[config.mk]
export PLATFORM = asap7
export DESIGN_NAME = sos_coeff_loader_flat
export DESIGN_NICKNAME = d
export VERILOG_FILES = /design/src/rtl/sos_pkg.sv /design/src/rtl/sos_coeff_loader_if.sv /design/src/rtl/sos_coeff_bank.sv /design/src/rtl/sos_coeff_loader.sv /design/src/flat_wrapper.sv
export SDC_FILE = /design/constraint.sdc
export NUM_CORES = 1
export LEC_CHECK = 0
export BUFFER_PORTS_ARGS = -buffer_cell BUFx2_ASAP7_75t_R
export CAP_MARGIN = 20
export CORE_UTILIZATION = 55
export CORNER = TC
export DETAILED_ROUTE_END_ITERATION = 10
export PLACE_DENSITY = 0.74
export SYNTH_ARGS = -nofsm -noshare
export SYNTH_HDL_FRONTEND = slang
export SYNTH_SLANG_ARGS = --single-unit
[constraint.sdc]
# times in ps, capacitances in fF
create_clock -name CLK -period 390 [get_ports CLK]
set_input_delay 78 -clock CLK [delete_from_list [all_inputs] [get_ports CLK]]
set_output_delay 78 -clock CLK [all_outputs]
set_load 0.5 [all_outputs]
[src/rtl/sos_pkg.sv]
`default_nettype none
// ============================================================================
// Module   : sos_pkg
// Purpose  : Shared constants, helpers and FSM state type for the SOS
//            coefficient loader (frame word layout, Q-format unity, states).
// Revision : 1.0 - initial release
// ============================================================================
package sos_pkg;

    // Position of each coefficient inside one section's six-word group
    localparam int unsigned IDX_B0        = 0;
    localparam int unsigned IDX_B1        = 1;
    localparam int unsigned IDX_B2        = 2;
    localparam int unsigned IDX_A0        = 3;
    localparam int unsigned IDX_A1        = 4;
    localparam int unsigned IDX_A2        = 5;
    localparam int unsigned WORDS_PER_SEC = 6;

    // Total words in one coefficient frame: six per section plus the gain
    function automatic int unsigned frame_len(input int unsigned n);
        return WORDS_PER_SEC * n + 1;
    endfunction

    // Word index of the global gain (always the final word of a frame)
    function automatic int unsigned gain_idx(input int unsigned n);
        return WORDS_PER_SEC * n;
    endfunction

    // Fixed-point 1.0 for a format with wf fraction bits
    function automatic int unsigned one_q(input int unsigned wf);
        return 32'd1 << wf;
    endfunction

    typedef enum logic [1:0] {
        IDLE    = 2'd0,
        LOAD    = 2'd1,
        PENDING = 2'd2
    } state_t;

endpackage
`default_nettype wire

[src/rtl/sos_coeff_loader_if.sv]
`default_nettype none
// ============================================================================
// Module   : sos_coeff_loader_if
// Purpose  : Valid/ready coefficient word stream into the loader.
// Revision : 1.0 - initial release
// ============================================================================
interface sos_coeff_loader_if #(
    parameter int LD_W = 16
);
    logic            ld_valid;
    logic            ld_ready;
    logic            ld_first;
    logic [LD_W-1:0] ld_data;

    modport master (output ld_valid, output ld_first, output ld_data, input ld_ready);
    modport slave  (input ld_valid, input ld_first, input ld_data, output ld_ready);
endinterface
`default_nettype wire

[src/rtl/sos_coeff_bank.sv]
`default_nettype none
// ============================================================================
// Module   : sos_coeff_bank
// Purpose  : One bank of SOS coefficients. Single write port addressed by
//            frame word index, single combinational read port by section.
//            Resets to a passthrough filter (b0 = a0 = 1.0, gain = 1.0).
// Revision : 1.0 - initial release
// ============================================================================
module sos_coeff_bank
    import sos_pkg::*;
#(
    parameter int NUM_SECTIONS = 4,
    parameter int WB           = 10,
    parameter int WA           = 10,
    parameter int WG           = 16,
    parameter int WF_B         = 8,
    parameter int WF_A         = 8,
    parameter int WF_G         = 11,
    parameter int LD_W         = 16,
    parameter int IDX_W        = 5,
    parameter int RS_W         = 2
) (
    input  wire logic             clk,
    input  wire logic             rst,
    input  wire logic             i_we,
    input  wire logic [IDX_W-1:0] i_widx,
    input  wire logic [LD_W-1:0]  i_wdata,
    input  wire logic [RS_W-1:0]  i_rsec,
    output logic      [WB-1:0]    o_b0,
    output logic      [WB-1:0]    o_b1,
    output logic      [WB-1:0]    o_b2,
    output logic      [WA-1:0]    o_a0,
    output logic      [WA-1:0]    o_a1,
    output logic      [WA-1:0]    o_a2,
    output logic      [WG-1:0]    o_gain
);

    localparam logic [WB-1:0] c_ONE_B = WB'(one_q(WF_B));
    localparam logic [WA-1:0] c_ONE_A = WA'(one_q(WF_A));
    localparam logic [WG-1:0] c_ONE_G = WG'(one_q(WF_G));

    logic [WB-1:0] r_b0 [NUM_SECTIONS];
    logic [WB-1:0] r_b1 [NUM_SECTIONS];
    logic [WB-1:0] r_b2 [NUM_SECTIONS];
    logic [WA-1:0] r_a0 [NUM_SECTIONS];
    logic [WA-1:0] r_a1 [NUM_SECTIONS];
    logic [WA-1:0] r_a2 [NUM_SECTIONS];
    logic [WG-1:0] r_gain;

    // Bits above the widest coefficient are intentionally dropped
    logic w_unused_wdata;
    assign w_unused_wdata = ^i_wdata;

    // Bank storage: passthrough on reset, otherwise decode the word index
    always_ff @(posedge clk) begin
        if (rst) begin
            for (int s = 0; s < NUM_SECTIONS; s++) begin
                r_b0[s] <= c_ONE_B;
                r_b1[s] <= '0;
                r_b2[s] <= '0;
                r_a0[s] <= c_ONE_A;
                r_a1[s] <= '0;
                r_a2[s] <= '0;
            end
            r_gain <= c_ONE_G;
        end else if (i_we) begin
            for (int s = 0; s < NUM_SECTIONS; s++) begin
                if (i_widx == IDX_W'(WORDS_PER_SEC * s + IDX_B0)) r_b0[s] <= i_wdata[WB-1:0];
                if (i_widx == IDX_W'(WORDS_PER_SEC * s + IDX_B1)) r_b1[s] <= i_wdata[WB-1:0];
                if (i_widx == IDX_W'(WORDS_PER_SEC * s + IDX_B2)) r_b2[s] <= i_wdata[WB-1:0];
                if (i_widx == IDX_W'(WORDS_PER_SEC * s + IDX_A0)) r_a0[s] <= i_wdata[WA-1:0];
                if (i_widx == IDX_W'(WORDS_PER_SEC * s + IDX_A1)) r_a1[s] <= i_wdata[WA-1:0];
                if (i_widx == IDX_W'(WORDS_PER_SEC * s + IDX_A2)) r_a2[s] <= i_wdata[WA-1:0];
            end
            if (i_widx == IDX_W'(gain_idx(NUM_SECTIONS))) r_gain <= i_wdata[WG-1:0];
        end
    end

    assign o_b0   = r_b0[i_rsec];
    assign o_b1   = r_b1[i_rsec];
    assign o_b2   = r_b2[i_rsec];
    assign o_a0   = r_a0[i_rsec];
    assign o_a1   = r_a1[i_rsec];
    assign o_a2   = r_a2[i_rsec];
    assign o_gain = r_gain;

endmodule
`default_nettype wire

[src/rtl/sos_coeff_loader.sv]
`default_nettype none
// ============================================================================
// Module   : sos_coeff_loader
// Purpose  : Double-buffered coefficient loader for a cascade of IIR SOS
//            sections. A frame is streamed into the shadow bank; the banks
//            swap only on a CE sample strobe so a section never mixes old
//            and new coefficients.
// Options  : SOS_COEFF_RANGE_CHECK_EN - reject frames containing words that
//            do not fit their coefficient width (sets err_range).
// Revision : 1.0 - initial release
// ============================================================================
module sos_coeff_loader
    import sos_pkg::*;
#(
    parameter int NUM_SECTIONS = 4,
    parameter int WI_B         = 2,
    parameter int WF_B         = 8,
    parameter int WI_A         = 2,
    parameter int WF_A         = 8,
    parameter int WI_G         = 5,
    parameter int WF_G         = 11,
    parameter int LD_W         = WI_G + WF_G
) (
    input  wire logic                            CLK,
    input  wire logic                            Reset,
    input  wire logic                            CE,
    sos_coeff_loader_if.slave                    ld,
    input  wire logic [$clog2(NUM_SECTIONS)-1:0] rd_sec,
    output logic      [WI_B+WF_B-1:0]            rd_b0,
    output logic      [WI_B+WF_B-1:0]            rd_b1,
    output logic      [WI_B+WF_B-1:0]            rd_b2,
    output logic      [WI_A+WF_A-1:0]            rd_a0,
    output logic      [WI_A+WF_A-1:0]            rd_a1,
    output logic      [WI_A+WF_A-1:0]            rd_a2,
    output logic      [WI_G+WF_G-1:0]            gain_out,
    output logic                                 swap_done,
    output logic                                 busy,
    output logic                                 err_range,
    output logic                                 err_frame,
    input  wire logic                            err_clr
);

    localparam int WB        = WI_B + WF_B;
    localparam int WA        = WI_A + WF_A;
    localparam int WG        = WI_G + WF_G;
    localparam int FRAME_LEN = frame_len(NUM_SECTIONS);
    localparam int GAIN_IDX  = gain_idx(NUM_SECTIONS);
    localparam int IDX_W     = $clog2(FRAME_LEN);
    localparam int RS_W      = $clog2(NUM_SECTIONS);

    state_t           r_state, w_state_nxt;
    logic [IDX_W-1:0] r_cnt, w_cnt_nxt, w_widx;
    logic [2:0]       r_k, w_k_nxt;
    logic             r_frame_bad, w_frame_bad_nxt;
    logic             r_bank_sel;
    logic             r_swap_done;
    logic             r_err_frame;
    logic             w_we, w_toggle, w_set_frame, w_set_range;
    logic             w_ready, w_accept, w_range_bad;
    logic             w_is_gain, w_is_b;
    logic [RS_W-1:0]  w_rsec;

    logic [WB-1:0] r_rd_b0, r_rd_b1, r_rd_b2;
    logic [WA-1:0] r_rd_a0, r_rd_a1, r_rd_a2;
    logic [WG-1:0] r_gain;

    logic [WB-1:0] w_bk_b0 [2];
    logic [WB-1:0] w_bk_b1 [2];
    logic [WB-1:0] w_bk_b2 [2];
    logic [WA-1:0] w_bk_a0 [2];
    logic [WA-1:0] w_bk_a1 [2];
    logic [WA-1:0] w_bk_a2 [2];
    logic [WG-1:0] w_bk_g  [2];

    // Stream is stalled while in reset and while a full frame awaits its swap
    assign w_ready     = !Reset && (r_state != PENDING);
    assign ld.ld_ready = w_ready;
    assign w_accept    = ld.ld_valid && w_ready;

    // A restart word is always b0; otherwise the phase counter selects the type
    assign w_is_gain = !ld.ld_first && (r_cnt == IDX_W'(GAIN_IDX));
    assign w_is_b    = ld.ld_first || (!w_is_gain && (r_k < 3'(IDX_A0)));

`ifdef SOS_COEFF_RANGE_CHECK_EN
    logic w_fit_b, w_fit_a, w_fit_g;
    logic r_err_range;
    // Word fits when every bit from the coefficient sign bit upward agrees
    assign w_fit_b     = (&ld.ld_data[LD_W-1:WB-1]) || !(|ld.ld_data[LD_W-1:WB-1]);
    assign w_fit_a     = (&ld.ld_data[LD_W-1:WA-1]) || !(|ld.ld_data[LD_W-1:WA-1]);
    assign w_fit_g     = (&ld.ld_data[LD_W-1:WG-1]) || !(|ld.ld_data[LD_W-1:WG-1]);
    assign w_range_bad = w_is_gain ? !w_fit_g : (w_is_b ? !w_fit_b : !w_fit_a);

    // Sticky range error; a new error in the clear cycle takes priority
    always_ff @(posedge CLK) begin
        if (Reset) r_err_range <= 1'b0;
        else       r_err_range <= w_set_range || (r_err_range && !err_clr);
    end
    assign err_range = r_err_range;
`else
    assign w_range_bad = 1'b0;
    assign err_range   = 1'b0;
`endif

    // Next-state, shadow-bank write and error-event decode
    always_comb begin
        w_state_nxt     = r_state;
        w_cnt_nxt       = r_cnt;
        w_k_nxt         = r_k;
        w_frame_bad_nxt = r_frame_bad;
        w_widx          = r_cnt;
        w_we            = 1'b0;
        w_toggle        = 1'b0;
        w_set_frame     = 1'b0;
        w_set_range     = 1'b0;
        case (r_state)
            IDLE: begin
                if (w_accept) begin
                    if (ld.ld_first) begin
                        w_we            = 1'b1;
                        w_widx          = '0;
                        w_cnt_nxt       = IDX_W'(1);
                        w_k_nxt         = 3'd1;
                        w_frame_bad_nxt = w_range_bad;
                        w_set_range     = w_range_bad;
                        w_state_nxt     = LOAD;
                    end else begin
                        w_set_frame = 1'b1;
                    end
                end
            end
            LOAD: begin
                if (w_accept) begin
                    w_we        = 1'b1;
                    w_set_range = w_range_bad;
                    if (ld.ld_first) begin
                        w_widx          = '0;
                        w_cnt_nxt       = IDX_W'(1);
                        w_k_nxt         = 3'd1;
                        w_frame_bad_nxt = w_range_bad;
                        w_set_frame     = 1'b1;
                    end else if (r_cnt == IDX_W'(FRAME_LEN - 1)) begin
                        w_cnt_nxt       = '0;
                        w_k_nxt         = 3'd0;
                        w_frame_bad_nxt = 1'b0;
                        w_state_nxt     = (r_frame_bad || w_range_bad) ? IDLE : PENDING;
                    end else begin
                        w_cnt_nxt       = r_cnt + 1'b1;
                        w_k_nxt         = (r_k == 3'd5) ? 3'd0 : r_k + 3'd1;
                        w_frame_bad_nxt = r_frame_bad || w_range_bad;
                    end
                end
            end
            PENDING: begin
                if (CE) begin
                    w_toggle    = 1'b1;
                    w_state_nxt = IDLE;
                end
            end
            default: w_state_nxt = IDLE;
        endcase
    end

    // FSM state, word counter, bank select and sticky frame error
    always_ff @(posedge CLK) begin
        if (Reset) begin
            r_state     <= IDLE;
            r_cnt       <= '0;
            r_k         <= 3'd0;
            r_frame_bad <= 1'b0;
            r_bank_sel  <= 1'b0;
            r_swap_done <= 1'b0;
            r_err_frame <= 1'b0;
        end else begin
            r_state     <= w_state_nxt;
            r_cnt       <= w_cnt_nxt;
            r_k         <= w_k_nxt;
            r_frame_bad <= w_frame_bad_nxt;
            r_bank_sel  <= r_bank_sel ^ w_toggle;
            r_swap_done <= w_toggle;
            r_err_frame <= w_set_frame || (r_err_frame && !err_clr);
        end
    end

    // Sections beyond the configured count alias to section 0
    assign w_rsec = (int'(rd_sec) >= NUM_SECTIONS) ? '0 : rd_sec;

    for (genvar gi = 0; gi < 2; gi++) begin : g_bank
        sos_coeff_bank #(
            .NUM_SECTIONS (NUM_SECTIONS),
            .WB           (WB),
            .WA           (WA),
            .WG           (WG),
            .WF_B         (WF_B),
            .WF_A         (WF_A),
            .WF_G         (WF_G),
            .LD_W         (LD_W),
            .IDX_W        (IDX_W),
            .RS_W         (RS_W)
        ) u_bank (
            .clk     (CLK),
            .rst     (Reset),
            .i_we    (w_we && (r_bank_sel != 1'(gi))),
            .i_widx  (w_widx),
            .i_wdata (ld.ld_data),
            .i_rsec  (w_rsec),
            .o_b0    (w_bk_b0[gi]),
            .o_b1    (w_bk_b1[gi]),
            .o_b2    (w_bk_b2[gi]),
            .o_a0    (w_bk_a0[gi]),
            .o_a1    (w_bk_a1[gi]),
            .o_a2    (w_bk_a2[gi]),
            .o_gain  (w_bk_g[gi])
        );
    end

    // Registered read of the active bank; passthrough values out of reset
    always_ff @(posedge CLK) begin
        if (Reset) begin
            r_rd_b0 <= WB'(one_q(WF_B));
            r_rd_b1 <= '0;
            r_rd_b2 <= '0;
            r_rd_a0 <= WA'(one_q(WF_A));
            r_rd_a1 <= '0;
            r_rd_a2 <= '0;
            r_gain  <= WG'(one_q(WF_G));
        end else begin
            r_rd_b0 <= w_bk_b0[r_bank_sel];
            r_rd_b1 <= w_bk_b1[r_bank_sel];
            r_rd_b2 <= w_bk_b2[r_bank_sel];
            r_rd_a0 <= w_bk_a0[r_bank_sel];
            r_rd_a1 <= w_bk_a1[r_bank_sel];
            r_rd_a2 <= w_bk_a2[r_bank_sel];
            r_gain  <= w_bk_g[r_bank_sel];
        end
    end

    assign rd_b0     = r_rd_b0;
    assign rd_b1     = r_rd_b1;
    assign rd_b2     = r_rd_b2;
    assign rd_a0     = r_rd_a0;
    assign rd_a1     = r_rd_a1;
    assign rd_a2     = r_rd_a2;
    assign gain_out  = r_gain;
    assign swap_done = r_swap_done;
    assign busy      = (r_state != IDLE);
    assign err_frame = r_err_frame;

endmodule
`default_nettype wire

[src/flat_wrapper.sv]
// flat-port wrapper written by rule: the top's interface ports become plain ports
module sos_coeff_loader_flat import sos_pkg::*;
#(
    parameter int NUM_SECTIONS = 4,
    parameter int WI_B         = 2,
    parameter int WF_B         = 8,
    parameter int WI_A         = 2,
    parameter int WF_A         = 8,
    parameter int WI_G         = 5,
    parameter int WF_G         = 11,
    parameter int LD_W         = WI_G + WF_G
)
  (CLK, Reset, CE, rd_sec, rd_b0, rd_b1, rd_b2, rd_a0, rd_a1, rd_a2, gain_out, swap_done, busy, err_range, err_frame, err_clr, ld_ld_valid, ld_ld_first, ld_ld_data, ld_ld_ready);
  sos_coeff_loader_if #(.LD_W(LD_W)) ld_i ();
  input  wire logic CLK;
  input  wire logic Reset;
  input  wire logic CE;
  input  wire logic [$clog2(NUM_SECTIONS)-1:0] rd_sec;
  output logic      [WI_B+WF_B-1:0] rd_b0;
  output logic      [WI_B+WF_B-1:0] rd_b1;
  output logic      [WI_B+WF_B-1:0] rd_b2;
  output logic      [WI_A+WF_A-1:0] rd_a0;
  output logic      [WI_A+WF_A-1:0] rd_a1;
  output logic      [WI_A+WF_A-1:0] rd_a2;
  output logic      [WI_G+WF_G-1:0] gain_out;
  output logic swap_done;
  output logic busy;
  output logic err_range;
  output logic err_frame;
  input  wire logic err_clr;
  input wire logic [$bits(ld_i.ld_valid)-1:0] ld_ld_valid;
  input wire logic [$bits(ld_i.ld_first)-1:0] ld_ld_first;
  input wire logic [$bits(ld_i.ld_data)-1:0] ld_ld_data;
  output wire logic [$bits(ld_i.ld_ready)-1:0] ld_ld_ready;
  assign ld_i.ld_valid = ld_ld_valid;
  assign ld_i.ld_first = ld_ld_first;
  assign ld_i.ld_data = ld_ld_data;
  assign ld_ld_ready = ld_i.ld_ready;
  sos_coeff_loader #(.NUM_SECTIONS(NUM_SECTIONS), .WI_B(WI_B), .WF_B(WF_B), .WI_A(WI_A), .WF_A(WF_A), .WI_G(WI_G), .WF_G(WF_G), .LD_W(LD_W)) u_core (.CLK(CLK), .Reset(Reset), .CE(CE), .ld(ld_i), .rd_sec(rd_sec), .rd_b0(rd_b0), .rd_b1(rd_b1), .rd_b2(rd_b2), .rd_a0(rd_a0), .rd_a1(rd_a1), .rd_a2(rd_a2), .gain_out(gain_out), .swap_done(swap_done), .busy(busy), .err_range(err_range), .err_frame(err_frame), .err_clr(err_clr));
endmodule
# [Word level (Yosys, flattened, before mapping)]
# Memories as Yosys holds them, arrays and structs flattened.
# Cells that the tools add are included.
[totals] register_bits=119 mem_bits_rw=480 output_inout_bits=81 word_cells=404 n_memories=12
[memory_table] memory="u_core.g_bank[0].u_bank.r_a0" words=4 width=10 rd=1 rd_ports_with_merged_regs=0 wr=4 line_no="sos_coeff_bank.sv:45" rtl="logic [WA-1:0] r_a0 [NUM_SECTIONS];"
[memory_table] memory="u_core.g_bank[0].u_bank.r_a1" words=4 width=10 rd=1 rd_ports_with_merged_regs=0 wr=4 line_no="sos_coeff_bank.sv:46" rtl="logic [WA-1:0] r_a1 [NUM_SECTIONS];"
[memory_table] memory="u_core.g_bank[0].u_bank.r_a2" words=4 width=10 rd=1 rd_ports_with_merged_regs=0 wr=4 line_no="sos_coeff_bank.sv:47" rtl="logic [WA-1:0] r_a2 [NUM_SECTIONS];"
[memory_table] memory="u_core.g_bank[0].u_bank.r_b0" words=4 width=10 rd=1 rd_ports_with_merged_regs=0 wr=4 line_no="sos_coeff_bank.sv:42" rtl="logic [WB-1:0] r_b0 [NUM_SECTIONS];"
[memory_table] memory="u_core.g_bank[0].u_bank.r_b1" words=4 width=10 rd=1 rd_ports_with_merged_regs=0 wr=4 line_no="sos_coeff_bank.sv:43" rtl="logic [WB-1:0] r_b1 [NUM_SECTIONS];"
[memory_table] memory="u_core.g_bank[0].u_bank.r_b2" words=4 width=10 rd=1 rd_ports_with_merged_regs=0 wr=4 line_no="sos_coeff_bank.sv:44" rtl="logic [WB-1:0] r_b2 [NUM_SECTIONS];"
[memory_table] memory="+6 memories"
[op_classes] n_addsub=1 n_lt_le_gt_ge=1 n_eq_ne=35 mux=271 bitwise=51 n_reduce_logical=18
[op_table] op="$mux W10" count=66
[op_table] op="$mux W1" count=182
[op_table] op="$eq A5 B5 Y1 const B" count=10
[op_table] op="$mux W16" count=3
[op_table] op="$or A1 B1 Y1" count=48
[op_table] op="$eq A5 B4 Y1 const B" count=8
[op_table] op="$mux W5" count=8
[op_table] op="$eq A5 B3 Y1 const B" count=4
[op_table] op="$mux W2" count=7
[op_table] op="$eq A5 B2 Y1 const B" count=2
[op_table] op="$pmux W5 S2" count=1
[op_table] op="$ne A2 B2 Y1 const B" count=4
[op_table] op="$ne A2 B1 Y1 const B" count=3
[op_table] op="$pmux W1 S2" count=3
[op_table] op="$pmux W2 S3" count=1
[op_table] op="$reduce_and A6 Y1" count=1
[op_table] op="$add A5 B1 Y5 const B" count=1
[op_table] op="$eq A5 B1 Y1 const B" count=1
[op_table] op="$logic_and A1 B1 Y1" count=5
[op_table] op="$logic_not A5 Y1" count=1
[op_table] op="$reduce_and A5 Y1" count=1
[op_table] op="$reduce_and A2 Y1" count=2
[op_table] op="$reduce_and A4 Y1" count=1
[op_table] op="$reduce_bool A2 Y1" count=2
[op_table] op="other kinds (11)" count=12

# [Longest topological paths before layout]
# Gate-level depths: netlist of run 1.
[depth] word_depth=11 depth_mapped=8 ltp_nobuf=5

# [Hierarchy]
# From an unflattened synthesis of run 1, not the netlist that was laid out.
[hier_totals] hier_cells=3403 hier_area_um2=423.141
[modules_own_cells] module="sos_coeff_bank at u_core.g_bank[0].u_bank" n_inst=1 cells_each=1471 area_each_um2=183.431
[modules_own_cells] module="sos_coeff_bank at u_core.g_bank[1].u_bank" n_inst=1 cells_each=1445 area_each_um2=182.614
[modules_own_cells] module="sos_coeff_loader" n_inst=1 cells_each=487 area_each_um2=57.095

# [Least setup slack after synthesis of run 1]
# No wires, ideal clock.
[synth_timing] path_type="in2out" start="input port Reset" end="output port ld_ld_ready" arrival_time_ps=225.6 required_time_ps=312.0 slack_ps=86.4 stages=6 n_path_buf=4 cell_sequence="BUFx6f > INVx5 > BUFx2 > BUFx2 > BUFx2 > OA21x2"
[synth_via] elab_chain_len=2
[synth_rtl] element="from (decl)" line_no="flat_wrapper.sv:16" rtl="input wire logic Reset;"
[synth_rtl] element="$logic_not A1 Y1" line_no="sos_coeff_loader.sv:76" rtl="assign w_ready = !Reset && (r_state != PENDING);"
[synth_rtl] element="$logic_and A1 B1 Y1" line_no="sos_coeff_loader.sv:76"
[synth_rtl] element="to (decl)" line_no="flat_wrapper.sv:34" rtl="output wire logic [$bits(ld_i.ld_ready)-1:0] ld_ld_ready;"
# Every way passes these cells.

==> flow_metrics.env, run 1 <==
export IMPL_yosysSeqAreaShare_pct=42.2
export IMPL_placed_cells=3320
export IMPL_routedWlPerCell_um=2.68
export IMPL_globalplace_congestion=0.592
export IMPL_fillers=3633
export IMPL_crit_slowest_cell="DFFHQNx1"
export IMPL_power_leakage_nw=424
export IMPL_place_area_um2=414
export IMPL_synth_area_um2=413
export IMPL_start_kind="flop"
export IMPL_clockBufferDepth=3
export IMPL_crit_required_ps=483
export IMPL_critPathBufInv=3
export IMPL_drt_iter0_drc=892
export IMPL_grt_usage_pct=12.3
export IMPL_antenna_cells=0
export IMPL_dr_pass1_iters=4
export IMPL_yosysTopAreaCellShare_pct=42.2
export IMPL_cts_clk_slew_worst_paths_ps=20
export IMPL_drc_errors=0
export IMPL_pre_cts_slack_ps=29.2
export IMPL_cts_buffers=31
export IMPL_grt_pass1_vias=25589
export IMPL_fin_skew_ps=15.7
export IMPL_grt_pass1_wl_mm=13.8
export IMPL_hpwl_mm=5.79
export IMPL_postRouteAntennaNets=0
export IMPL_netlist_instances=3192
export IMPL_syn_num_nets=3216
export IMPL_synth_ff_type="DFFHQNx1"
export IMPL_drv_slew=0
export IMPL_arrival_ps=454
export IMPL_finalCriticalPeriod_ps=361
export IMPL_async_reset_ff_share_pct=0
export IMPL_ys_ff_latch=598
export IMPL_clock_latency_ps=109
export IMPL_cp_end_kind="flop"
export IMPL_grt_use_m2_pct=28.4
export IMPL_fp_dieH_um=29.4
export IMPL_critPathTopFamily="buffers and inverters"
export IMPL_postCtsSetupRepairBufs=0
export IMPL_flow_area_growth_from_synthesis_pct=3.69
export IMPL_drive_above_1_share_pct=27.7
export IMPL_port_buffers=103
export IMPL_cts_resized=0
export IMPL_ir_drop_uv=4960
export IMPL_viasPerCell=8.48
export IMPL_grt_max_degree=121
export IMPL_outcome="finished, final reports clean"
export IMPL_fin_nets=3134
export IMPL_grtUsagem3_pct=27.4
export IMPL_critPathMaxFanout=12
export IMPL_yosysWarnings=1
export IMPL_hold_viol_final=0
export IMPL_power_density_nw_per_um2=8000
export IMPL_final_cell_area_um2=429
export IMPL_power_total_mw=3.43
export IMPL_final_instance_count_excl_fill=3381
export IMPL_root_buffer="BUFx8"
export IMPL_crit_type="flop to flop"
export IMPL_use_m4_pct=1.51
export IMPL_top_usage_layer="M2"
export IMPL_min_period_over_period_pct=92.6
export IMPL_syn_area_per_cell_um2=0.130
export IMPL_slew_headroom_pct=9.11
export IMPL_crit_chain="INVx1 -> AND3x1 -> BUFx3 -> AND4x1 -> BUFx3 -> NOR3x1 -> AO21x1"
export IMPL_cts_sinks=598
export IMPL_rsz0062_at_grt="no"
export IMPL_worstMarginPinSlew_ps=291
export IMPL_vias=28664
export IMPL_synth_cell_types=42
export IMPL_synth_common_cells="598 x DFFHQNx1, 408 x OA211x2, 379 x INVx1, 339 x AO21x1, 284 x NAND2x1"
export IMPL_core_area_um2=747
export IMPL_yosysMostFrequentCell="DFFHQNx1"
export IMPL_hold_buffers=4
export IMPL_num_rows=101
export IMPL_htreeDepth=1
export IMPL_cts_tree="done"
export IMPL_fin_tns_setup_ps=0
export IMPL_yosysTopAreaCell="DFFHQNx1"
export IMPL_max_stage_delay_ps=91
export IMPL_grt_ovfl_total=0
export IMPL_die_area_um2=865
export IMPL_synth_area_leaders="DFFHQNx1 42%, OA211x2 12%, AO21x1 7.2%"
export IMPL_worst_path_most_repeated_cell="BUFx3"
export IMPL_layout_setup_ws_ps=28.7
export IMPL_maxCapViolations=0
export IMPL_die_width_um=29.4
export IMPL_initial_core_util_pct=55.4
export IMPL_drt_wl_total_mm=9.07
export IMPL_hp_class="input port to flop"
export IMPL_max_freq_ghz=2.77
export IMPL_setup_viol=0
export IMPL_pin_count=105
==> flip-flops by register name (all words and copies together), names as in the netlist <==
name and cells:
u_core.g_bank.u_bank.r_a0 80, u_core.g_bank.u_bank.r_a1 80, u_core.g_bank.u_bank.r_a2 80, u_core.g_bank.u_bank.r_b0 80, u_core.g_bank.u_bank.r_b1 80, u_core.g_bank.u_bank.r_b2 80, u_core.g_bank.u_bank.o_gain 32, u_core.gain_out 16
u_core.rd_a0 10, u_core.rd_a1 10, u_core.rd_a2 10, u_core.rd_b0 10, u_core.rd_b1 10, u_core.rd_b2 10, u_core.r_cnt 5, u_core.r_state 2
u_core.err_frame 1, u_core.r_bank_sel 1, u_core.swap_done 1
==> cell families (layout without fill, tap and decap cells) <==
logic type | Yosys count | after routing | synth area share [%]
AO/OA/AOI/OAI | 1076 | 1076 | 27.7
AND/OR/NAND/NOR | 806 | 806 | 19.6
buffers and inverters | 709 | 645 | 10.4
flip-flops | 598 | 598 | 42.2
XOR/XNOR | 2 | 2 | 0.0776
other | 1 | 1 | 0.0106
==> cells in the final DEF, fill, tap and decap left out, types with 111 or more instances in the layout <==
cell	Yosys	final
DFFHQNx1	598	597
OA211x2	408	408
INVx1	379	376
AO21x1	339	339
NAND2x1	284	284
OR3x1	170	170
OA21x2	139	139
OAI21x1	135	135
NOR3x1	129	129
BUFx2	250	111
==> routing by layer <==
metal  routed length (um)  up-vias
M2                   3190    15827
M7                     10        -
M3                   4800     1916
M1                      -    10741
M4                    905      176
M6                      0        2
M5                    170        2
==> tightest hold or removal path, cell delays in order <==
cell and delay, ps:
BUFx2 13, BUFx2 19, OAI22x1 8, AND2x2 18
==> power by group <==
part | switching [mW] | internal [mW]
registers | 0.00587 | 1.83
clock network | 0.623 | 0.732
logic | 0.155 | 0.0868
total | 0.784 | 2.65
==> per-stage QoR <==
| step | utilization, % | hold WS (ps) |
|---|---|---|
| final | 57.4 | 13.8 |
| after detailed placement | 55.4 | 64.1 |
| after global placement | 55.4 | 62.7 |
| after CTS | 57.3 | 0.588 |
| after global routing | 57.4 | 10.2 |
| after floorplan | - | 61.3 |
==> path summary, 6_finish.rpt <==
check / start / endpoint / slack, ps / cells after the start
max: u_core.r_cnt[1]$_SDFFE_PP0P_ / u_core.g_bank[1].u_bank.r_a1[3][7]$_SDFFCE_PN0P_ / 29 / 7
min: err_clr / u_core.err_frame$_SDFF_PP0_ / 14 / 4
max reg2reg: u_core.r_cnt[1]$_SDFFE_PP0P_ / u_core.g_bank[1].u_bank.r_a1[3][7]$_SDFFCE_PN0P_ / 29 / 7
min reg2reg: u_core.g_bank[1].u_bank.r_b0[0][4]$_SDFFCE_PN0P_ / u_core.g_bank[1].u_bank.r_b0[0][4]$_SDFFCE_PN0P_ / 65 / 2
==> area by class of cell <==
type                    instances  area, um2  share of cell area, %
clock inverters                 3      0.292                 0.0680
tie cells                       1     0.0437                 0.0102
repair buffers                212       20.4                   4.77
clock buffers                  48       13.4                   3.13
well taps                     253       7.38                   1.72
multi-input cells            1884        196                   45.7
inverters                     382       16.9                   3.93
flip-flops and latches        598        174                   40.7
Note: power is estimated with default switching activity, not from simulation.
==> run 2: changes to the inputs <==
--- a/config.mk
+++ b/config.mk
@@ -7,9 +7,11 @@
 export LEC_CHECK = 0
 export BUFFER_PORTS_ARGS = -buffer_cell BUFx2_ASAP7_75t_R
 export CAP_MARGIN = 20
+export CORE_MARGIN = 1
 export CORE_UTILIZATION = 55
 export CORNER = TC
 export DETAILED_ROUTE_END_ITERATION = 10
+export GPL_TIMING_DRIVEN = 0
 export PLACE_DENSITY = 0.74
 export SYNTH_ARGS = -nofsm -noshare
 export SYNTH_HDL_FRONTEND = slang
==> run 2 against run 1 <==
Register-to-register slack improved by 9.9 ps. Wire length rose by 37%. The run now ends with negative setup slack unresolved. First-iteration DRC count rose by 27%. Global-route usage rose by 4.4 points. Total power rose by 2.4%. Die area did not move. Highest routed layer unchanged. Sequential power barely moved.
==> flow_metrics.env, run 2 (synthesis gave the netlist of run 1 again) <==
export IMPL_outcome="finished with violations"
export IMPL_violations="negative setup slack"
export IMPL_start_kind="input port"
export IMPL_rsz0062_at_grt="no"
export IMPL_setup_viol=1
export IMPL_die_area_um2=865
export IMPL_cts_tree="done"
export IMPL_hold_viol_final=0
export IMPL_timing_hold_ws_ps=7.19
export IMPL_globalplace_congestion=0.705
export IMPL_power_leakage_nw=438
export IMPL_max_freq_ghz=2.56
export IMPL_drt_wl_total_mm=12.4
export IMPL_grt_ovfl_total=0
export IMPL_layout_cells_most_common="DFFHQNx1"
export IMPL_drive_above_1_share_pct=32.3
export IMPL_finalCriticalPeriod_ps=390
export IMPL_clockBufferDepth=3
export IMPL_worstMarginPinSlew_ps=111
export IMPL_critPathMaxFanout=10
export IMPL_postRouteAntennaNets=0
export IMPL_cp_end_kind="primary output"
export IMPL_routedWlPerCell_um=3.46
export IMPL_root_buffer="BUFx8"
export IMPL_ir_drop_uv=7150
export IMPL_clock_latency_ps=97
export IMPL_port_buffers=90
export IMPL_slew_headroom_pct=65.4
export IMPL_core_area_um2=747
export IMPL_drv_slew=0
export IMPL_htreeDepth=2
export IMPL_maxCapViolations=0
export IMPL_pin_count=105
export IMPL_utilization_pct=59.2
export IMPL_grt_max_degree=26
export IMPL_hold_buffers=0
export IMPL_cts_resized=0
export IMPL_cts_clk_slew_worst_paths_ps=18
export IMPL_hp_class="input port to flop"
export IMPL_crit_type="input port to primary output"
export IMPL_die_width_um=29.4
export IMPL_final_cell_mix="598 x DFFHQNx1, 408 x OA211x2, 379 x INVx1"
export IMPL_hpwl_mm=9.17
export IMPL_fin_nets=3342
export IMPL_arrival_ps=312
export IMPL_fp_dieH_um=29.4
export IMPL_drc_errors=0
export IMPL_fillers=3802
export IMPL_grt_pass1_wl_mm=17.3
export IMPL_min_period_over_period_pct=100
export IMPL_fin_tns_setup_ps=-0.0933
export IMPL_antenna_cells=0
export IMPL_dr_pass1_iters=6
export IMPL_initial_core_util_pct=55.4
export IMPL_viasPerCell=8.93
export IMPL_grt_pass1_vias=27507
export IMPL_postCtsSetupRepairBufs=0
export IMPL_grt_usage_pct=16.6
export IMPL_crit_required_ps=312
export IMPL_num_rows=101
export IMPL_cts_sinks=598
export IMPL_cts_buffers=34
export IMPL_drt_iter0_drc=1130
export IMPL_fin_skew_ps=11.5
export IMPL_vias=32103
export IMPL_flow_area_growth_from_synthesis_pct=6.81
export IMPL_layout_setup_ws_ps=-0.0933
export IMPL_power_density_nw_per_um2=7950
## run 2: cell count changes in the layout (fill, tap and decap cells not counted), moves of 5 or more
cell    change
BUFx10      -6
BUFx5       +5
BUFx6f     -16
BUFx4f      +5
BUFx3      -14
BUFx24      -6
BUFx2     +235
## run 2: layer usage
metal  up-vias  wire, um  GRT usage (%)
M5          35       497           4.11
M3        3088      6040           34.8
M1       11164         -              -
M7           -        14          0.161
M6           8        38          0.192
M4         465      2000           6.23
M2       17343      3840           35.8
## run 2: critical path, cell delays in order
cell    delay [ps]
BUFx6f          17
INVx5           16
BUFx2           42
BUFx2           48
BUFx2           51
OA21x2          30
BUFx2           18
## run 2: stage by stage
step | instance area (um2) | power [mW] | setup WS [ps] | instances
6_report | 442 | 3.51 | -0.0933 | 3596
3_3_place_gp | 427 | 2.18 | 12.5 | 3535
5_1_grt | 442 | 3.55 | 2.40 | 3596
3_5_place_dp | 427 | 2.18 | 11.5 | 3535
2_1_floorplan | 413 | 2.10 | 86.4 | 3192
4_1_cts | 442 | 3.50 | 11.5 | 3596
## run 2: where the power goes
group          leakage (nW)  switching, mW  total, mW  internal [mW]
Sequential              131        0.00450       1.83           1.83
Clock                  21.6          0.659       1.38          0.726
Combinational           285          0.196      0.292         0.0957
Total                   438          0.860       3.51           2.65
## run 2: path summary, 6_finish.rpt
| kind | end | from | slack [ps] | cells after the start |
|---|---|---|---|---|
| max | ld_ld_ready | Reset | -0.09 | 7 |
| min reg2reg | u_core.g_bank[1].u_bank.r_b0[0][9]$_SDFFCE_PN0P_ | u_core.g_bank[1].u_bank.r_b0[0][9]$_SDFFCE_PN0P_ | 63 | 2 |
| min | u_core.err_frame$_SDFF_PP0_ | err_clr | 7 | 3 |
| max reg2reg | u_core.g_bank[0].u_bank.r_b1[3][0]$_SDFFCE_PN0P_ | u_core.r_state[1]$_SDFFE_PP0P_ | 39 | 7 |
## run 2: cell type report
| cell class | instances | area [um2] | share of cell area [%] |
|---|---|---|---|
| Clock buffer | 53 | 13.4 | 3.04 |
| Tie cell | 1 | 0.0437 | 0.00990 |
| Buffer | 327 | 26.3 | 5.97 |
| Timing Repair Buffer | 90 | 6.56 | 1.49 |
| Sequential cell | 598 | 174 | 39.5 |
| Inverter | 382 | 16.8 | 3.80 |
| Tap cell | 253 | 7.38 | 1.67 |
| Clock inverter | 8 | 0.816 | 0.185 |
| Multi-Input combinational cell | 1884 | 196 | 44.4 |
==> run 3: changes to the inputs <==
--- a/config.mk
+++ b/config.mk
@@ -5,6 +5,8 @@
 export SDC_FILE = /design/constraint.sdc
 export NUM_CORES = 1
 export LEC_CHECK = 0
+export ABC_AREA = 1
+export ABC_CLOCK_PERIOD_IN_PS = 390
 export BUFFER_PORTS_ARGS = -buffer_cell BUFx2_ASAP7_75t_R
 export CAP_MARGIN = 20
 export CORE_MARGIN = 1
==> run 3 against run 2 <==
The run still ends with negative setup slack unresolved. Cell count down 13%. Die area decreased by 5.1%. Utilization up 0.48 points. Sequential cell count unchanged. Critical endpoint is now u_core.g_bank[1].u_bank.r_a2[0][2]$_SDFFCE_PN0P_. Highest routed layer is now M6.
==> flow_metrics.env, run 3 <==
export IMPL_outcome="finished with violations"
export IMPL_violations="negative setup slack"
export IMPL_grt_pass1_vias=24143
export IMPL_worstHoldStart="ld_ld_data[12]"
export IMPL_layout_setup_ws_ps=-1.55
export IMPL_dr_pass1_iters=4
export IMPL_hpwl_mm=7.75
export IMPL_drv_slew=0
export IMPL_cts_clk_slew_worst_paths_ps=17
export IMPL_ir_drop_uv=6420
export IMPL_r2r_cells=12
export IMPL_timing_rr_end="u_core.g_bank[1].u_bank.r_a2[0][2]$_SDFFCE_PN0P_"
export IMPL_grt_usage_pct=15.5
export IMPL_grt_ovfl_total=0
export IMPL_drt_wl_total_mm=10.9
export IMPL_initial_core_util_pct=55.5
export IMPL_num_rows=98
export IMPL_fin_nets=2891
export IMPL_yosysMostFrequentCell="AO21x1"
export IMPL_fin_tns_setup_ps=-3.07
export IMPL_clockBufferDepth=3
export IMPL_p_clk_share_pct=39.1
export IMPL_maxCapViolations=0
export IMPL_p_sw_share_pct=24.5
export IMPL_power_switching_mw=0.876
export IMPL_crit_type="flop to flop"
export IMPL_yosysTopAreaCellShare_pct=44.6
export IMPL_power_total_mw=3.57
export IMPL_power_density_nw_per_um2=8500
export IMPL_seqPwrFrac_pct=51.5
export IMPL_slew_headroom_pct=55.6
export IMPL_cts_buffers=34
export IMPL_min_period_over_period_pct=100
export IMPL_dr_wl_m3_mm=5.44
export IMPL_synth_area_um2=391
export IMPL_async_reset_ff_share_pct=0
export IMPL_hp_class="input port to flop"
export IMPL_cp_end_kind="flop"
export IMPL_pin_count=105
export IMPL_r2r_slack_ps=-2
export IMPL_flow_area_growth_from_synthesis_pct=7.51
export IMPL_viasPerCell=8.89
export IMPL_fillers=3526
export IMPL_root_buffer="BUFx8"
export IMPL_r2r_start="u_core.r_state[1]$_SDFFE_PP0P_"
export IMPL_wl_m2_mm=3.75
export IMPL_wl_m4_mm=1.45
export IMPL_synth_area_leaders="DFFHQNx1 45%, AO21x1 14%, OAI21x1 10%"
export IMPL_placed_cells=3072
export IMPL_die_width_um=28.7
export IMPL_critPathMaxFanout=10
export IMPL_routedWlPerCell_um=3.48
export IMPL_ys_ff_latch=598
export IMPL_hold_viol_final=0
export IMPL_drive_above_1_share_pct=17.2
export IMPL_min_path_cells=2
export IMPL_internal_power_mw=2.69
export IMPL_drt_iter0_drc=602
export IMPL_cts_sinks=598
export IMPL_synth_common_cells="635 x AO21x1, 598 x DFFHQNx1, 334 x OAI21x1, 210 x BUFx2, 169 x NAND3x1"
export IMPL_grt_max_degree=25
export IMPL_arrival_ps=465
export IMPL_yosysWarnings=1
export IMPL_die_area_um2=821
export IMPL_globalplace_congestion=0.637
export IMPL_worstMarginPinSlew_ps=142
export IMPL_yosysTopAreaCell="DFFHQNx1"
export IMPL_syn_area_per_cell_um2=0.143
export IMPL_htreeDepth=2
export IMPL_fin_skew_ps=9.87
export IMPL_max_freq_ghz=2.55
export IMPL_setup_viol=4
export IMPL_layout_cells_most_common="AO21x1"
export IMPL_pwr_share_comb_pct=9.3
export IMPL_netlist_instances=2736
export IMPL_core_area_um2=704
export IMPL_rsz0062_at_grt="yes"
export IMPL_synth_ff_type="DFFHQNx1"
export IMPL_grt_pass1_wl_mm=15.4
export IMPL_final_cell_mix="635 x AO21x1, 598 x DFFHQNx1, 334 x OAI21x1"
export IMPL_fp_dieH_um=28.7
export IMPL_drc_errors=0
export IMPL_clock_latency_ps=95
export IMPL_finalCriticalPeriod_ps=392
export IMPL_synth_cell_types=30
export IMPL_final_instance_count_excl_fill=3136
export IMPL_hold_end="u_core.g_bank[1].u_bank.o_gain[12]$_SDFFE_PP0P_"
export IMPL_syn_num_nets=2760
export IMPL_port_buffers=90
export IMPL_cts_tree="done"
export IMPL_postRouteAntennaNets=0
export IMPL_vias=27875
export IMPL_yosysSeqAreaShare_pct=44.6
export IMPL_start_kind="flop"
export IMPL_crit_required_ps=463
export IMPL_power_leakage_nw=377
export IMPL_antenna_cells=0
## run 3: changes by cell type in the layout (fill, tap and decap cells not counted), sizes merged, moves of 130 or more
| cell | delta |
|---|---|
| OAI21 | +199 |
| AO21 | +286 |
| INV | -255 |
| OAI22 | +144 |
| NAND3 | +168 |
| OA211 | -405 |
| NAND2 | -130 |
## run 3: worst max-delay path, stage by stage, from the launching register on
cell,delay (ps)
DFFHQNx1,54
BUFx6f,24
INVx3,14
AOI21x1,28
NAND2x1,23
OR3x1,34
BUFx6f,25
NOR2x2,13
BUFx6f,26
BUFx4f,33
BUFx3,45
NAND3x1,19
OAI21x1,12
## run 3: worst max-delay path by stage
stage | startpoint | to | cells after the start
2_1_floorplan | Reset | u_core.g_bank[1].u_bank.r_a0[0][8]$_SDFFCE_PN1P_ | 10
3_3_place_gp | Reset | u_core.g_bank[0].u_bank.r_b0[1][9]$_SDFFCE_PN0P_ | 11
3_5_place_dp | Reset | u_core.g_bank[0].u_bank.r_b1[1][1]$_SDFFCE_PN0P_ | 11
4_1_cts | u_core.r_state[1]$_SDFFE_PP0P_ | u_core.g_bank[0].u_bank.r_a0[3][1]$_SDFFCE_PN0P_ | 12
5_1_grt | u_core.r_state[1]$_SDFFE_PP0P_ | u_core.g_bank[1].u_bank.r_a2[0][4]$_SDFFCE_PN0P_ | 12
6_report | u_core.r_state[1]$_SDFFE_PP0P_ | u_core.g_bank[1].u_bank.r_a2[0][2]$_SDFFCE_PN0P_ | 12
## run 3: layer usage
metal	global-route usage (%)	part of all wire, %	vias up
M7	0	0	-
M6	0	0.027	0
M5	2.77	2.6	4
M4	4.75	13	253
M3	32.4	50	2239
M2	35.4	34	15571
M1	-	-	9808
## run 3: stage by stage
| stage | util (%) | hold WS, ps | instance area, um2 | worst slack [ps] |
|---|---|---|---|---|
| 6_report | 59.6 | 8.80 | 420 | -1.55 |
| 5_1_grt | 59.6 | 3.94 | 420 | -7.12 |
| 2_1_floorplan | - | 49.0 | 391 | 38.4 |
| 4_1_cts | 59.5 | 5.35 | 419 | -1.56 |
| 3_5_place_dp | 57.4 | 50.6 | 404 | -31.4 |
| 3_3_place_gp | 57.4 | 50.1 | 404 | -28.4 |
## run 3: power groups by stage
stage	combinational [mW]	clock [mW]	sequential [mW]
final	0.333	1.40	1.84
after global routing	0.338	1.44	1.84
after CTS	0.325	1.39	1.84
after floorplan	0.244	0	1.90
after global placement	0.321	0	1.90
after detailed placement	0.324	0	1.90
## run 3: kinds of logic (layout without fill, tap and decap cells)
| group | count (synthesis) | in the layout | synth area share, % |
|---|---|---|---|
| buffers and inverters | 389 | 543 | 6.62 |
| xor gates and xnor gates | 2 | 2 | 0.0821 |
| DFF | 598 | 598 | 44.6 |
| AOI/OAI and AO/OA | 1284 | 1284 | 34.7 |
| other | 1 | 1 | 0.0112 |
| and+or+nand+nor | 462 | 462 | 14.0 |
## run 3: area by class of cell
class / count / area, um2 / area share (%)
buffer: 259 / 20.7 / 4.93
clock buffer: 54 / 14.0 / 3.34
clock inverter: 5 / 0.394 / 0.0937
inverter: 130 / 5.82 / 1.38
multi-input combinational: 1748 / 191 / 45.4
sequential: 598 / 174 / 41.5
tap: 246 / 7.17 / 1.71
tie: 1 / 0.0437 / 0.0104
timing repair buffer: 95 / 7.00 / 1.67
## run 3: what timing repair did
action | CTS | global route
gates resized for setup | 1 | 19
hold buffers | 0 | 0
endpoints found under the hold margin | 0 | 0
setup endpoints to repair | 6 | 131
setup buffers | 0 | 5
pin swaps | 0 | 3
